$ cat src/rtl/scsi_initiator_if.sv
// SCSI bus between the initiator (master) and a target (slave).
interface scsi_if;
  logic       scsi_rst;
  logic       scsi_sel;
  logic       scsi_atn;
  logic       scsi_ack;
  logic [7:0] scsi_dout;
  logic       scsi_bsy;
  logic       scsi_msg;
  logic       scsi_cd;
  logic       scsi_io;
  logic       scsi_req;
  logic [7:0] scsi_din;

  modport master (
    output scsi_rst, scsi_sel, scsi_atn, scsi_ack, scsi_dout,
    input  scsi_bsy, scsi_msg, scsi_cd, scsi_io, scsi_req, scsi_din
  );

  modport slave (
    input  scsi_rst, scsi_sel, scsi_atn, scsi_ack, scsi_dout,
    output scsi_bsy, scsi_msg, scsi_cd, scsi_io, scsi_req, scsi_din
  );
endinterface

$ cat src/rtl/scsi_initiator.sv
// SCSI initiator: arbitration-free selection plus single-byte REQ/ACK
// transfers driven by one-cycle host commands. All outputs are registered.
module scsi_initiator #(
  parameter logic [2:0]  HOST_ID     = 3'd7,
  parameter logic [15:0] SEL_TIMEOUT = 16'd1023,
  parameter logic [3:0]  ACK_HOLD    = 4'd4
) (
  input  logic       clk,
  input  logic       reset,
  input  logic       host_bus_rst,
  input  logic       host_sel,
  input  logic [2:0] host_sel_id,
  input  logic       host_atn,
  input  logic       host_wr,
  input  logic [7:0] host_wdata,
  input  logic       host_rd,
  output logic [7:0] host_rdata,
  output logic       host_done,
  output logic       host_err,
  output logic       host_busy,
  output logic [3:0] host_phase,
  scsi_if.master     bus
);

  typedef enum logic [2:0] {IDLE, SEL, CONN, XFER_REQ, XFER_ACK, XFER_REL} state_t;

  state_t      state, state_n;
  logic        sel_q, sel_n;
  logic        ack_q, ack_n;
  logic        rst_q, atn_q;
  logic [7:0]  dout_q, dout_n;
  logic [7:0]  rdata_q, rdata_n;
  logic        done_q, done_n;
  logic        err_q, err_n;
  logic [3:0]  phase_q;
  logic [15:0] tcnt, tcnt_n;
  logic [3:0]  acnt, acnt_n;   // cycles ACK has been high, saturates at ACK_HOLD
  logic        rdop, rdop_n;   // current transfer is a read
  logic        conn_n;

  assign bus.scsi_sel  = sel_q;
  assign bus.scsi_ack  = ack_q;
  assign bus.scsi_rst  = rst_q;
  assign bus.scsi_atn  = atn_q;
  assign bus.scsi_dout = dout_q;
  assign host_rdata    = rdata_q;
  assign host_done     = done_q;
  assign host_err      = err_q;
  assign host_phase    = phase_q;
  assign host_busy     = (state != IDLE) && (state != CONN);
  assign conn_n        = (state_n != IDLE) && (state_n != SEL);

  // Next-state and next-output decode; a bus reset request overrides everything.
  always_comb begin
    state_n = state;
    sel_n   = sel_q;
    ack_n   = ack_q;
    dout_n  = dout_q;
    rdata_n = rdata_q;
    done_n  = 1'b0;
    err_n   = 1'b0;
    tcnt_n  = tcnt;
    acnt_n  = acnt;
    rdop_n  = rdop;
    if (host_bus_rst) begin
      state_n = IDLE;
      sel_n   = 1'b0;
      ack_n   = 1'b0;
      tcnt_n  = 16'd0;
      acnt_n  = 4'd0;
    end else begin
      case (state)
        IDLE: begin
          if (host_sel) begin
            state_n = SEL;
            sel_n   = 1'b1;
            dout_n  = (8'b1 << host_sel_id) | (8'b1 << HOST_ID);
            tcnt_n  = 16'd0;
          end
        end
        SEL: begin
          tcnt_n = tcnt + 16'd1;
          if (bus.scsi_bsy) begin
            state_n = CONN;
            sel_n   = 1'b0;
            done_n  = 1'b1;
          end else if (tcnt == SEL_TIMEOUT) begin
            state_n = IDLE;
            sel_n   = 1'b0;
            err_n   = 1'b1;
          end
        end
        CONN: begin
          if (!bus.scsi_bsy) begin
            state_n = IDLE;
          end else if (host_wr && host_rd) begin
            err_n = 1'b1;
          end else if (host_wr) begin
            if (!bus.scsi_io) begin
              dout_n  = host_wdata;
              rdop_n  = 1'b0;
              state_n = XFER_REQ;
            end else begin
              err_n = 1'b1;
            end
          end else if (host_rd) begin
            if (bus.scsi_io) begin
              rdop_n  = 1'b1;
              state_n = XFER_REQ;
            end else begin
              err_n = 1'b1;
            end
          end
        end
        XFER_REQ: begin
          if (!bus.scsi_bsy) begin
            state_n = IDLE;
            err_n   = 1'b1;
          end else if (bus.scsi_req) begin
            state_n = XFER_ACK;
            ack_n   = 1'b1;
            acnt_n  = 4'd1;
            if (rdop) rdata_n = bus.scsi_din;
          end
        end
        XFER_ACK: begin
          if (acnt < ACK_HOLD) acnt_n = acnt + 4'd1;
          if (!bus.scsi_bsy) begin
            state_n = IDLE;
            ack_n   = 1'b0;
            err_n   = 1'b1;
          end else if (!bus.scsi_req && (acnt >= ACK_HOLD)) begin
            state_n = XFER_REL;
            ack_n   = 1'b0;
          end
        end
        XFER_REL: begin
          done_n  = 1'b1;
          state_n = CONN;
        end
        default: state_n = IDLE;
      endcase
    end
  end

  // State and registered outputs.
  always_ff @(posedge clk) begin
    if (reset) begin
      state   <= IDLE;
      sel_q   <= 1'b0;
      ack_q   <= 1'b0;
      rst_q   <= 1'b0;
      atn_q   <= 1'b0;
      dout_q  <= 8'h00;
      rdata_q <= 8'h00;
      done_q  <= 1'b0;
      err_q   <= 1'b0;
      phase_q <= 4'h0;
      tcnt    <= 16'd0;
      acnt    <= 4'd0;
      rdop    <= 1'b0;
    end else begin
      state   <= state_n;
      sel_q   <= sel_n;
      ack_q   <= ack_n;
      rst_q   <= host_bus_rst;
      atn_q   <= host_atn;
      dout_q  <= dout_n;
      rdata_q <= rdata_n;
      done_q  <= done_n;
      err_q   <= err_n;
      phase_q <= {conn_n, bus.scsi_msg, bus.scsi_cd, bus.scsi_io};
      tcnt    <= tcnt_n;
      acnt    <= acnt_n;
      rdop    <= rdop_n;
    end
  end

endmodule

$ cat src/flat_wrapper.sv
// flat-port wrapper written by rule: the top's interface ports become plain ports
module scsi_initiator_flat 
#(
  parameter logic [2:0]  HOST_ID     = 3'd7,
  parameter logic [15:0] SEL_TIMEOUT = 16'd1023,
  parameter logic [3:0]  ACK_HOLD    = 4'd4
)
  (clk, reset, host_bus_rst, host_sel, host_sel_id, host_atn, host_wr, host_wdata, host_rd, host_rdata, host_done, host_err, host_busy, host_phase, bus_scsi_rst, bus_scsi_sel, bus_scsi_atn, bus_scsi_ack, bus_scsi_dout, bus_scsi_bsy, bus_scsi_msg, bus_scsi_cd, bus_scsi_io, bus_scsi_req, bus_scsi_din);
  scsi_if bus_i ();
  input  logic clk;
  input  logic reset;
  input  logic host_bus_rst;
  input  logic host_sel;
  input  logic [2:0] host_sel_id;
  input  logic host_atn;
  input  logic host_wr;
  input  logic [7:0] host_wdata;
  input  logic host_rd;
  output logic [7:0] host_rdata;
  output logic host_done;
  output logic host_err;
  output logic host_busy;
  output logic [3:0] host_phase;
  output wire logic [$bits(bus_i.scsi_rst)-1:0] bus_scsi_rst;
  output wire logic [$bits(bus_i.scsi_sel)-1:0] bus_scsi_sel;
  output wire logic [$bits(bus_i.scsi_atn)-1:0] bus_scsi_atn;
  output wire logic [$bits(bus_i.scsi_ack)-1:0] bus_scsi_ack;
  output wire logic [$bits(bus_i.scsi_dout)-1:0] bus_scsi_dout;
  input wire logic [$bits(bus_i.scsi_bsy)-1:0] bus_scsi_bsy;
  input wire logic [$bits(bus_i.scsi_msg)-1:0] bus_scsi_msg;
  input wire logic [$bits(bus_i.scsi_cd)-1:0] bus_scsi_cd;
  input wire logic [$bits(bus_i.scsi_io)-1:0] bus_scsi_io;
  input wire logic [$bits(bus_i.scsi_req)-1:0] bus_scsi_req;
  input wire logic [$bits(bus_i.scsi_din)-1:0] bus_scsi_din;
  assign bus_scsi_rst = bus_i.scsi_rst;
  assign bus_scsi_sel = bus_i.scsi_sel;
  assign bus_scsi_atn = bus_i.scsi_atn;
  assign bus_scsi_ack = bus_i.scsi_ack;
  assign bus_scsi_dout = bus_i.scsi_dout;
  assign bus_i.scsi_bsy = bus_scsi_bsy;
  assign bus_i.scsi_msg = bus_scsi_msg;
  assign bus_i.scsi_cd = bus_scsi_cd;
  assign bus_i.scsi_io = bus_scsi_io;
  assign bus_i.scsi_req = bus_scsi_req;
  assign bus_i.scsi_din = bus_scsi_din;
  scsi_initiator #(.HOST_ID(HOST_ID), .SEL_TIMEOUT(SEL_TIMEOUT), .ACK_HOLD(ACK_HOLD)) u_core (.clk(clk), .reset(reset), .host_bus_rst(host_bus_rst), .host_sel(host_sel), .host_sel_id(host_sel_id), .host_atn(host_atn), .host_wr(host_wr), .host_wdata(host_wdata), .host_rd(host_rd), .host_rdata(host_rdata), .host_done(host_done), .host_err(host_err), .host_busy(host_busy), .host_phase(host_phase), .bus(bus_i));
endmodule
$ cat config.mk
export PLATFORM = asap7
export DESIGN_NAME = scsi_initiator_flat
export DESIGN_NICKNAME = d
export VERILOG_FILES = /design/src/rtl/scsi_initiator_if.sv /design/src/rtl/scsi_initiator.sv /design/src/flat_wrapper.sv
export SDC_FILE = /design/constraint.sdc
export NUM_CORES = 1
export LEC_CHECK = 0
export BUFFER_PORTS_ARGS = -buffer_cell BUFx2_ASAP7_75t_R
export CORE_ASPECT_RATIO = 1.5
export CORE_MARGIN = 1
export CORE_UTILIZATION = 47
export CORNER = WC
export CTS_CLUSTER_SIZE = 40
export DETAILED_ROUTE_END_ITERATION = 16
export GPL_TIMING_DRIVEN = 1
export PLACE_DENSITY = 0.71
export SETUP_SLACK_MARGIN = 30.0
export SYNTH_ARGS = -nofsm -noshare
export SYNTH_HDL_FRONTEND = slang
export SYNTH_SLANG_ARGS = --single-unit
$ cat constraint.sdc
# times in ps, capacitances in fF
create_clock -name clk -period 550 [get_ports clk]
set_clock_uncertainty 15 [all_clocks]
set_input_delay 27.5 -clock clk [delete_from_list [all_inputs] [get_ports clk]]
set_output_delay 27.5 -clock clk [all_outputs]
set_load 1 [all_outputs]
## After elaboration in Yosys (flattened, before gate mapping)

Index checks and enable logic that the tools add are counted.

- Flip-flop bits (word level): 50
- Bits of input ports: 31
- Output and inout port bits: 27
- Logic and storage cells: 113

- Add/sub/neg operators: 2
- Order comparisons: 2
- Equality and inequality tests: 19
- Shifts and indexed selects: 1
- Muxes and demuxes: 52
- Bitwise operators: 2
- Reduce and logical (&&, ||, !) cells: 22

Operator list:

| kind | number |
|---|---|
| 3-bit 2-to-1 mux | 14 |
| 8-bit 2-to-1 mux | 5 |
| 16-bit one-hot mux with 2 select lines | 1 |
| 1-bit 2-to-1 mux | 21 |
| 3-bit one-hot mux with 6 select lines | 1 |
| 16-bit by 1-bit adder with 16-bit output, second input constant | 1 |
| 16-bit by 10-bit equality test with 1-bit output, second input constant | 1 |
| 16-bit 2-to-1 mux | 1 |
| 2-bit != test, second input constant | 8 |
| 8-bit one-hot mux with 2 select lines | 1 |
| 7-bit AND reduction | 2 |
| 4-bit 2-to-1 mux | 3 |
| 2-bit nonzero test | 5 |
| 3-bit by 2-bit != test with 1-bit output, second input constant | 3 |
| 4-bit one-hot mux with 2 select lines | 1 |
| 4-bit AND reduction | 2 |
| 1-bit by 3-bit << shifter with 7-bit output, first input constant | 1 |
| 3-bit by 2-bit equality test with 1-bit output, second input constant | 2 |
| 3-bit equality test, second input constant | 2 |
| 1-bit one-hot mux with 2 select lines | 3 |
| 3-bit nonzero test | 2 |
| 5-bit AND reduction | 1 |
| 4-bit by 1-bit adder with 4-bit output, second input constant | 1 |
| 4-bit by 3-bit >= comparator with 1-bit output, second input constant | 1 |
| 12 further kinds | 17 |

## Logic depth before layout (Yosys ltp)

Gate-level depths: netlist (run 1).

- Word-level depth: 9
- Depth in mapped cells: 9
- Gate-level depth less buffers: 5

## Worst setup path before layout (run 1)

OpenSTA, ideal clock, no wires.

- Path kind: register to register
- Start: reg u_core.tcnt[0]
- End: reg u_core.tcnt[9]
- Library setup time: 28.1 ps
- Arrival time: 405.0 ps
- Data required time: 506.9 ps
- Slack: 101.9 ps
- Cell stages (with the launch flop): 6
- Buffers on the path: 0
- Period minus slack after synthesis: 448.1 ps
- Cell sequence: DFFHQNx1 -> OR5x1 -> OR2x2 -> OR5x1 -> XOR2x2 -> AND2x2

- Word-level cells in the longest chain between the ends: 2

Ends and longest elaborated chain:

| item | RTL line | source |
|---|---|---|
| start, declared | scsi_initiator.sv:36 | `logic [15:0] tcnt, tcnt_n;` |
| start signal, assigned | scsi_initiator.sv:173 | `tcnt <= tcnt_n;` |
| 16-bit by 1-bit adder with 16-bit output | scsi_initiator.sv:82 | `tcnt_n = tcnt + 16'd1;` |
| 16-bit one-hot mux with 2 select lines | scsi_initiator.sv:72 | `case (state)` |

Every way passes these cells.
A chain may end at the register's enable or synchronous reset.

## Worst setup path after layout (run 1)

- Start: reg u_core.state[2]
- End: reg u_core.rdata_q[2], in the netlist u_core.host_rdata[2]

- Word-level cells in the longest chain between the ends: 2

Ends and longest elaborated chain:

| item | RTL line | source |
|---|---|---|
| start, declared | scsi_initiator.sv:27 | `state_t state, state_n;` |
| start signal, assigned | scsi_initiator.sv:163 | `state <= state_n;` |
| 3-bit by 2-bit equality test with 1-bit output | scsi_initiator.sv:72 |  |
| 5-bit AND reduction (no line) | - |  |
| end signal, assigned | scsi_initiator.sv:169 | `rdata_q <= rdata_n;` |
| end, declared | scsi_initiator.sv:32 | `logic [7:0] rdata_q, rdata_n;` |

Every way passes these cells.

==> results_dict.tcl, run 1 <==
set metrics [dict create \
    outcome "completed" \
    number_of_global_route_vias_before_repair 2537 \
    grt_pass1_wl_um 1090 \
    synthesis.area_um2 37.9 \
    share_of_total_power_in_the_clock_network_pct 31.2 \
    postSynthRegisterBits 50 \
    period_share_pct 89.6 \
    drt-pass1-iter-count 3 \
    grt_use_total_pct 6.85 \
    worst_slew_pin_slew_ps 196 \
    crit_path_end_kind "flip-flop" \
    critical_path_at_ps 541 \
    core_area_um2 78.7 \
    grt_start_max_net_pins 22 \
    setup_total_negative_slack_ps 0 \
    io_pins 58 \
    grt_setup_unrepaired "no" \
    slew_headroom_pct 38.9 \
    finalHoldViolCount 0 \
    cts_htree_levels 2 \
    synth.distinct_cells 29 \
    synth.yosys.warnings 1 \
    global_route.overflow_total 0 \
    criticalPathCategory "flip-flop to flip-flop" \
    cts-root-buf "BUFx4_ASAP7_75t_R" \
    clock.fmax_mhz 2030 \
    vertical_die_dimension_um 13.0 \
    required_ps 598 \
    cellInternalPower_uw 119 \
    fp.dieArea_um2 121 \
    antenna_violating_nets_post_route 0 \
    stdcell_count 452 \
    route.detailed.vias_per_inst 5.84 \
    dp_cells 408 \
    cts_made_buffers 5 \
    swShare_pct 23.0 \
    synth_nets 334 \
    worst_voltage_drop_across_the_vdd_grid_mv 1.30 \
    layout.nets 402 \
    finalSetupViolations 0 \
    detailroute.via_count 2638 \
    worstSetupStartpointType "flip-flop" \
    antenna_cells 0 \
    clock_latency_ps 83 \
    route.detailed.wl_per_inst_um 1.43 \
    clockBufferDepth 2 \
    fillCellCount 408 \
    crit_path_max_fanout 16 \
    dpl.hpwl_um 477 \
    combPwrFrac_pct 12.7 \
    final_core_util_pct 56.1 \
    layout.cells.most_common_list "95 x BUFx2_ASAP7_75t_R, 50 x INVx1_ASAP7_75t_R, 50 x DFFHQNx1_ASAP7_75t_R" \
    seq_power_share_pct 56.1 \
    die_w_um 9.33 \
    max-cap-violations 0 \
    mapped_avg_cell_area_um2 0.125 \
    finalWeightedCongestion 0.530 \
    post_route_cells_drive_above_1_share_pct 44.4 \
    report.power.total_uw 156 \
    synth_sequential_area_ratio_pct 38.5 \
    report.final.slew_viol_count 0 \
    detail_route.iter0.violations 66 \
    setup_buffers_after_cts 0 \
    finalWirelength_um 647 \
    hold_path.class "primary input to flip-flop" \
    num_rows 40 \
    p_leak_uw 0.566 \
    cts_tree "built" \
    path_clk_slew_ps 41 \
    clock_sink_count 50 \
    synthCells 303 \
    p_switching_uw 35.8 \
    drc 0 \
    post-route-min-period_ps 493 \
    floorplan.initialDensity_pct 48.1 \
    placement.io_buffers 57 \
    area_growth_pct 16.8 \
    most_frequent_standard_cell_in_the_layout_excluding_fill_and_tap_cells "BUFx2_ASAP7_75t_R" \
    finalHoldWorstSlack_ps 3.19 \
    powerDensity_nw_per_um2 3520 \
]
## layer usage
metal  track usage, %  vias up  wire length (µm)
M7                  0        -                 0
M1                  -     1129                 -
M3               14.2      116               311
M6                  0        0                 0
M4               2.26       28                47
M5               2.74        0                31
M2               14.3     1365               258
## synthesized netlist by cell type
library cell           n  area share (%)
AND2x2_ASAP7_75t_R    15             3.5
AND3x1_ASAP7_75t_R    14             3.2
AND4x1_ASAP7_75t_R     8             2.2
AND5x1_ASAP7_75t_R     2            0.62
AO21x1_ASAP7_75t_R    15             3.5
AO221x1_ASAP7_75t_R    1            0.39
AOI211x1_ASAP7_75t_R   2            0.92
AOI21x1_ASAP7_75t_R    3            0.92
BUFx12f_ASAP7_75t_R    2             1.4
BUFx2_ASAP7_75t_R     10             1.9
BUFx3_ASAP7_75t_R     10             2.3
BUFx6f_ASAP7_75t_R    11             4.2
DFFHQNx1_ASAP7_75t_R  50              39
INVx1_ASAP7_75t_R     50             5.8
INVx5_ASAP7_75t_R      1            0.27
NAND2x1_ASAP7_75t_R   25             5.8
NAND2x2_ASAP7_75t_R    1            0.39
NOR2x1_ASAP7_75t_R     6             1.4
NOR3x1_ASAP7_75t_R     1            0.42
OA211x2_ASAP7_75t_R   23             7.1
OA21x2_ASAP7_75t_R     6             1.6
OAI21x1_ASAP7_75t_R    3            0.92
OAI22x1_ASAP7_75t_R    1            0.39
OR2x2_ASAP7_75t_R      9             2.1
OR3x1_ASAP7_75t_R     10             2.3
OR4x1_ASAP7_75t_R      8             2.2
OR5x1_ASAP7_75t_R      8             2.5
XNOR2x2_ASAP7_75t_R    1            0.42
XOR2x2_ASAP7_75t_R     7             3.0
## cell families after synthesis
| kind of cell | Yosys count | share of synthesized area [%] |
|---|---|---|
| simple gates | 107 | 26.5 |
| compound gates | 54 | 15.7 |
| flops | 50 | 38.5 |
| xor+xnor | 8 | 3.39 |
| buf+inv | 84 | 15.9 |
## worst max-delay path, cell delays in order (launching register included)
cell and delay [ps]:
DFFHQNx1_ASAP7_75t_R 130, INVx1_ASAP7_75t_R 46, OR5x1_ASAP7_75t_R 83, OR3x1_ASAP7_75t_R 115, NAND2x1_ASAP7_75t_R 35, OA211x2_ASAP7_75t_R 45
## repair_timing
| item | 4_1_cts | 5_1_grt |
|---|---|---|
| endpoints found under the hold margin | 19 | 5 |
| hold buffers | 31 | 5 |
| gates resized for setup | 0 | 0 |
## state kept, by name, indices dropped and copies added (netlist names)
name	cells
u_core.rdop	1
u_core.bus.scsi_rst	1
u_core.bus.scsi_dout	8
u_core.acnt	4
u_core.host_phase	4
u_core.host_err	1
u_core.host_rdata	8
u_core.state	3
u_core.bus.scsi_sel	1
u_core.host_done	1
u_core.bus.scsi_atn	1
u_core.bus.scsi_ack	1
u_core.tcnt	16
## power by group through the flow
stage	clock (µW)	sequential (µW)	combinational (µW)
floorplan	0	90.6	12.8
global placement	0	90.9	16.4
detailed placement	0	90.9	16.5
CTS	49.5	87.3	19.5
global route	52.0	87.3	21.1
finish	48.5	87.3	19.8
## through the flow
stage	setup slack [ps]	instance area, µm²
floorplan	102	37.8
global route	37.3	44.2
CTS	56.6	43.8
global placement	69.9	40.7
detailed placement	63.4	40.7
finish	57.3	44.2
## layout make-up
cell class,instances,area [µm²],area share (%)
timing repair buffer,94,6.85,15.5
inverter,51,2.29,5.18
sequential,50,14.6,33.0
multi-input combinational,169,17.2,39.0
clock buffer,8,0.904,2.04
tap,80,2.33,5.28
## final timing paths
path              cells past startpoint  slack (ps)       startpoint                 endpoint
hold / removal                        3           3    host_wdata[5]  u_core.bus.scsi_dout[5]
setup reg to reg                      5          57  u_core.state[2]     u_core.host_rdata[2]
hold reg to reg                       2          87  u_core.tcnt[14]          u_core.tcnt[14]
setup / recovery                      5          57  u_core.state[2]     u_core.host_rdata[2]
(Power assumes the default switching activity.)
==> run 2: changes to the inputs <==
==> constraint.sdc (replaced) <==
# times in ps, capacitances in fF
create_clock -name clk -period 620 [get_ports clk]
set_clock_uncertainty 15 [all_clocks]
set_input_delay 31 -clock clk [delete_from_list [all_inputs] [get_ports clk]]
set_output_delay 31 -clock clk [all_outputs]
set_load 1 [all_outputs]
==> run 2 against run 1 <==
Final cell count down 1.5%. Worst hold slack worse by 1.1 ps. Combinational power down 14%. Critical path depth unchanged. Highest routed layer unchanged. Register-to-register slack better by 69 ps. Sequential share of layout area up 0.49 points.
==> results_dict.tcl, run 2 (synthesis gave the netlist of run 1 again) <==
set metrics [dict create \
    drt-pass1-iter-count 4 \
    route.detailed.wl_per_inst_um 1.45 \
    antenna_violating_nets_post_route 0 \
    cts_made_buffers 5 \
    detail_route.iter0.violations 29 \
    final_core_util_pct 55.3 \
    criticalPathCategory "flip-flop to flip-flop" \
    grt_pass1_wl_um 1080 \
    path_clk_slew_ps 44 \
    route.detailed.vias_per_inst 5.85 \
    post_route_cells_drive_above_1_share_pct 43.3 \
    critical_path_at_ps 542 \
    post-route-min-period_ps 494 \
    cts_tree "built" \
    worstSetupStartpoint "u_core.state[2]" \
    most_flop_heavy_register "u_core.tcnt" \
    finalHoldViolCount 0 \
    setup_total_negative_slack_ps 0 \
    io_pins 58 \
    finalSetupViolations 0 \
    outcome "completed" \
    period_share_pct 79.6 \
    worst_voltage_drop_across_the_vdd_grid_mv 1.01 \
    area_growth_pct 15.1 \
    finalHoldWorstSlack_ps 2.12 \
    vertical_die_dimension_um 13.0 \
    global_route.overflow_total 0 \
    required_ps 668 \
    crit_path_end_kind "flip-flop" \
    report.power.total_uw 133 \
    hold_path.class "primary input to flip-flop" \
    fp.dieArea_um2 121 \
    placement.io_buffers 57 \
    clockBufferDepth 2 \
    number_of_global_route_vias_before_repair 2471 \
    grt_setup_unrepaired "no" \
    regToRegStartpoint "u_core.state[2]" \
    clock_latency_ps 85 \
    cts.hold.buffers_added 23 \
    core_area_um2 78.7 \
    most_frequent_standard_cell_in_the_layout_excluding_fill_and_tap_cells "BUFx2_ASAP7_75t_R" \
    ctsResizeCount 0 \
    finalWeightedCongestion 0.528 \
    drc 0 \
    rr_endpoint "u_core.host_rdata[3]" \
    p_leak_uw 0.556 \
    clock_sink_count 50 \
    report.final.slew_viol_count 0 \
    powerDensity_nw_per_um2 3060 \
    layout.nets 395 \
    route.layer.m2.wl_um 247 \
    setup.worst_path.end "u_core.host_rdata[3]" \
    setup_buffers_after_cts 0 \
    detailroute.via_count 2605 \
    clock.fmax_mhz 2030 \
    crit_path_max_fanout 16 \
    finalWirelength_um 646 \
    cts-root-buf "BUFx4_ASAP7_75t_R" \
    max-cap-violations 0 \
    dpl.hpwl_um 482 \
    worst_r2r_path_depth 5 \
    grt_use_total_pct 6.76 \
    largest_register_ff_count 16 \
    cts_htree_levels 2 \
    floorplan.initialDensity_pct 48.1 \
    reg2reg_setup_slack_ps 126 \
    num_rows 40 \
    m4_layer_wire_length_in_the_routed_design_um 46 \
    antenna_cells 0 \
    routed-wl-m3_um 325 \
    die_w_um 9.33 \
    slew_headroom_pct 37.4 \
    worstSetupStartpointType "flip-flop" \
    grt_start_max_net_pins 22 \
    layout.cells.most_common_list "87 x BUFx2_ASAP7_75t_R, 50 x INVx1_ASAP7_75t_R, 50 x DFFHQNx1_ASAP7_75t_R" \
    worst_slew_pin_slew_ps 200 \
]
[run 2: cell count changes in the layout (fill, tap and decap cells not counted)]
cell	delta
INVx3_ASAP7_75t_R	+2
BUFx2_ASAP7_75t_R	-8
BUFx10_ASAP7_75t_R	-1
[run 2: area by class of cell]
type	count	area, µm²
fill	429	35.2
multi-input combinational	169	17.2
sequential	50	14.6
timing repair buffer	87	6.34
tap	80	2.33
inverter	51	2.29
clock buffer	6	0.627
clock inverter	2	0.146
[run 2: how the worst min path moves through the flow]
stage / start / endpoint / slack, ps / cells after the start
finish: bus_scsi_din[4] / u_core.host_rdata[4] / 2 / 3
global route: host_wdata[6] / u_core.bus.scsi_dout[6] / 0.1 / 3
CTS: bus_scsi_din[7] / u_core.host_rdata[7] / 0.1 / 3
detailed placement: bus_scsi_cd / u_core.host_phase[1] / 52 / 2
global placement: host_atn / u_core.bus.scsi_atn / 51 / 2
floorplan: host_atn / u_core.bus.scsi_atn / 26 / 1
[run 2: where the power goes]
group	total, µW	switching, µW	internal (µW)
Combinational	17.0	7.62	8.99
Sequential	77.5	1.14	76.2
Clock	38.8	23.9	14.8
Total	133	32.7	100
[run 2: per-layer routing]
metal | up-vias | track usage (%) | share of wire (%)
M7 | - | 0 | 0
M6 | 0 | 0 | 0
M5 | 0 | 2.74 | 4.2
M4 | 28 | 2.02 | 7.1
M3 | 111 | 14.1 | 50
M2 | 1351 | 14.2 | 38
M1 | 1115 | - | -
[run 2: per-stage QoR]
stage / area (µm²) / std cells / setup WS, ps
final: 43.6 / 445 / 126
after global routing: 43.6 / 445 / 110
after CTS: 43.1 / 438 / 127
after detailed placement: 40.6 / 407 / 133
after global placement: 40.6 / 407 / 139
after floorplan: 37.8 / 303 / 172
[run 2: worst max-delay path, cell delays in order, from the launching register on]
cell	delay, ps
DFFHQNx1_ASAP7_75t_R	129
INVx1_ASAP7_75t_R	47
OR5x1_ASAP7_75t_R	83
OR3x1_ASAP7_75t_R	116
NAND2x1_ASAP7_75t_R	37
OA211x2_ASAP7_75t_R	45
==> run 3: changes to the inputs <==
--- a/config.mk
+++ b/config.mk
@@ -13,7 +13,7 @@
 export CTS_CLUSTER_SIZE = 40
 export DETAILED_ROUTE_END_ITERATION = 16
 export GPL_TIMING_DRIVEN = 1
-export PLACE_DENSITY = 0.71
+export PLACE_DENSITY = 0.73
 export SETUP_SLACK_MARGIN = 30.0
 export SYNTH_ARGS = -nofsm -noshare
 export SYNTH_HDL_FRONTEND = slang
==> constraint.sdc (replaced) <==
# times in ps, capacitances in fF
create_clock -name clk -period 430 [get_ports clk]
set_clock_uncertainty 15 [all_clocks]
set_input_delay 21.5 -clock clk [delete_from_list [all_inputs] [get_ports clk]]
set_output_delay 21.5 -clock clk [all_outputs]
set_load 1 [all_outputs]
==> run 3 against run 2 <==
Routed wire length increased by 12%. First-iteration DRC count rose by 110%. Fmax rose by 21%. Critical path depth rose by 1. Sequential share of layout area is 3.2 points lower. Setup slack worse by 100 ps. Largest cell class unchanged.
==> results_dict.tcl, run 3 (synthesis gave the netlist of run 1 again) <==
set metrics [dict create \
    p_leak_uw 0.659 \
    hold_path.class "primary input to flip-flop" \
    finalWeightedCongestion 0.522 \
    area_of_the_multi_input_gates_um2 17.5 \
    num_rows 40 \
    core_area_um2 78.7 \
    detail_route.iter0.violations 60 \
    route.detailed.vias_per_inst 5.82 \
    finalSetupViolations 0 \
    fillCellCount 432 \
    fp.dieArea_um2 121 \
    regToRegStartpoint "u_core.state[1]" \
    crit_path_max_fanout 8 \
    clockBufferDepth 2 \
    global_route.overflow_total 0 \
    m4_layer_wire_length_in_the_routed_design_um 40 \
    powerDensity_nw_per_um2 4740 \
    finalWirelength_um 724 \
    detailroute.via_count 2859 \
    route.layer.m2.wl_um 275 \
    clock_latency_ps 85 \
    worst_voltage_drop_across_the_vdd_grid_mv 2.29 \
    antenna_cells 0 \
    cts_made_buffers 5 \
    most_frequent_standard_cell_in_the_layout_excluding_fill_and_tap_cells "BUFx2_ASAP7_75t_R" \
    cts_tree "built" \
    vertical_die_dimension_um 13.0 \
    placement.io_buffers 57 \
    route.detailed.wl_per_inst_um 1.47 \
    layout.cells.most_common_list "123 x BUFx2_ASAP7_75t_R, 50 x DFFHQNx1_ASAP7_75t_R, 48 x INVx1_ASAP7_75t_R" \
    route.top_layer_used "M5" \
    report.final.slew_viol_count 0 \
    layout.nets 441 \
    worstSetupStartpoint "u_core.state[1]" \
    cts-root-buf "BUFx4_ASAP7_75t_R" \
    antenna_violating_nets_post_route 0 \
    path_clk_slew_ps 43 \
    critical_path_at_ps 457 \
    dpl.hpwl_um 501 \
    area_growth_pct 27.3 \
    io_pins 58 \
    cts_htree_levels 2 \
    worst_slew_pin_slew_ps 179 \
    criticalPathCategory "flip-flop to flip-flop" \
    worstSetupStartpointType "flip-flop" \
    max-cap-violations 0 \
    clock_sink_count 50 \
    crit_path_end_kind "flip-flop" \
    setup_total_negative_slack_ps 0 \
    routed-wl-m3_um 383 \
    grt_setup_unrepaired "yes" \
    number_of_global_route_vias_before_repair 2843 \
    post-route-min-period_ps 408 \
    grt_pass1_wl_um 1230 \
    outcome "completed" \
    hold_crit_start "bus_scsi_req" \
    drt-pass1-iter-count 3 \
    grt_start_max_net_pins 22 \
    required_ps 479 \
    post_route_cells_drive_above_1_share_pct 50.6 \
    report.power.total_uw 228 \
    most_flop_heavy_register "u_core.tcnt" \
    die_w_um 9.33 \
    clock.fmax_mhz 2450 \
    floorplan.initialDensity_pct 48.1 \
    seq_area_um2 14.6 \
    grt_use_total_pct 7.76 \
    drc 0 \
    finalHoldViolCount 0 \
    slew_headroom_pct 44.0 \
    period_share_pct 94.9 \
    largest_register_ff_count 16 \
]
[run 3: cell types whose count changed in the layout (fill, tap and decap cells not counted), moves of 2 or more]
| cell | change |
|---|---|
| NAND2x2_ASAP7_75t_R | +2 |
| NAND2x1_ASAP7_75t_R | -2 |
| BUFx24_ASAP7_75t_R | +2 |
| BUFx6f_ASAP7_75t_R | +4 |
| BUFx2_ASAP7_75t_R | +36 |
| BUFx3_ASAP7_75t_R | +4 |
| INVx1_ASAP7_75t_R | -2 |
[run 3: per-stage QoR]
| step | cell area, µm² | hold slack, ps | setup WS, ps | std cells | utilization [%] |
|---|---|---|---|---|---|
| floorplan | 38.1 | 16.1 | -18.1 | 303 | - |
| global placement | 42.5 | 41.9 | 17.3 | 428 | 54.0 |
| detailed placement | 42.5 | 41.9 | 12.2 | 428 | 54.0 |
| CTS | 47.6 | 0.809 | 23.2 | 485 | 60.5 |
| global route | 48.2 | 3.13 | 14.0 | 491 | 61.2 |
| finish | 48.2 | 5.31 | 22.1 | 491 | 61.2 |
[run 3: path summary, 6_finish.rpt]
check                    endpoint  depth (start not counted)  slack, ps
max          u_core.host_rdata[1]                          6         22
min               u_core.state[0]                          5          5
max reg2reg  u_core.host_rdata[1]                          6         22
min reg2reg        u_core.acnt[3]                          2         86
[run 3: power by group]
group | internal (µW) | switching [µW]
Combinational | 15.3 | 12.5
Sequential | 110 | 1.17
Clock | 53.7 | 35.0
[run 3: routing by layer]
| metal | global-route usage, % | vias to the layer above |
|---|---|---|
| M1 | - | 1209 |
| M2 | 15.2 | 1492 |
| M3 | 17.8 | 130 |
| M4 | 1.85 | 28 |
| M5 | 2.60 | 0 |
| M6 | 0 | 0 |
| M7 | 0 | - |
[run 3: critical path: stages, from the launching register on]
cell and delay [ps]:
DFFHQNx1_ASAP7_75t_R 98, BUFx3_ASAP7_75t_R 39, OR5x1_ASAP7_75t_R 79, OR3x1_ASAP7_75t_R 58, BUFx6f_ASAP7_75t_R 39, NAND2x1_ASAP7_75t_R 17
OA211x2_ASAP7_75t_R 41
[run 3: timing repair]
item,CTS,global route
gates resized for setup,1,5
endpoints found under the setup margin,20,27
hold buffers,40,0
cloned,2,0
endpoints found under the hold margin,28,0
setup buffers,7,6
pin swaps,6,8
[run 3: cell type report]
class	count	share of cell area (%)
Multi-Input combinational cell	170	36.2
Sequential cell	50	30.2
Timing Repair Buffer	132	20.8
Inverter	51	4.87
Tap cell	80	4.84
Clock buffer	7	2.87
Clock inverter	1	0.151
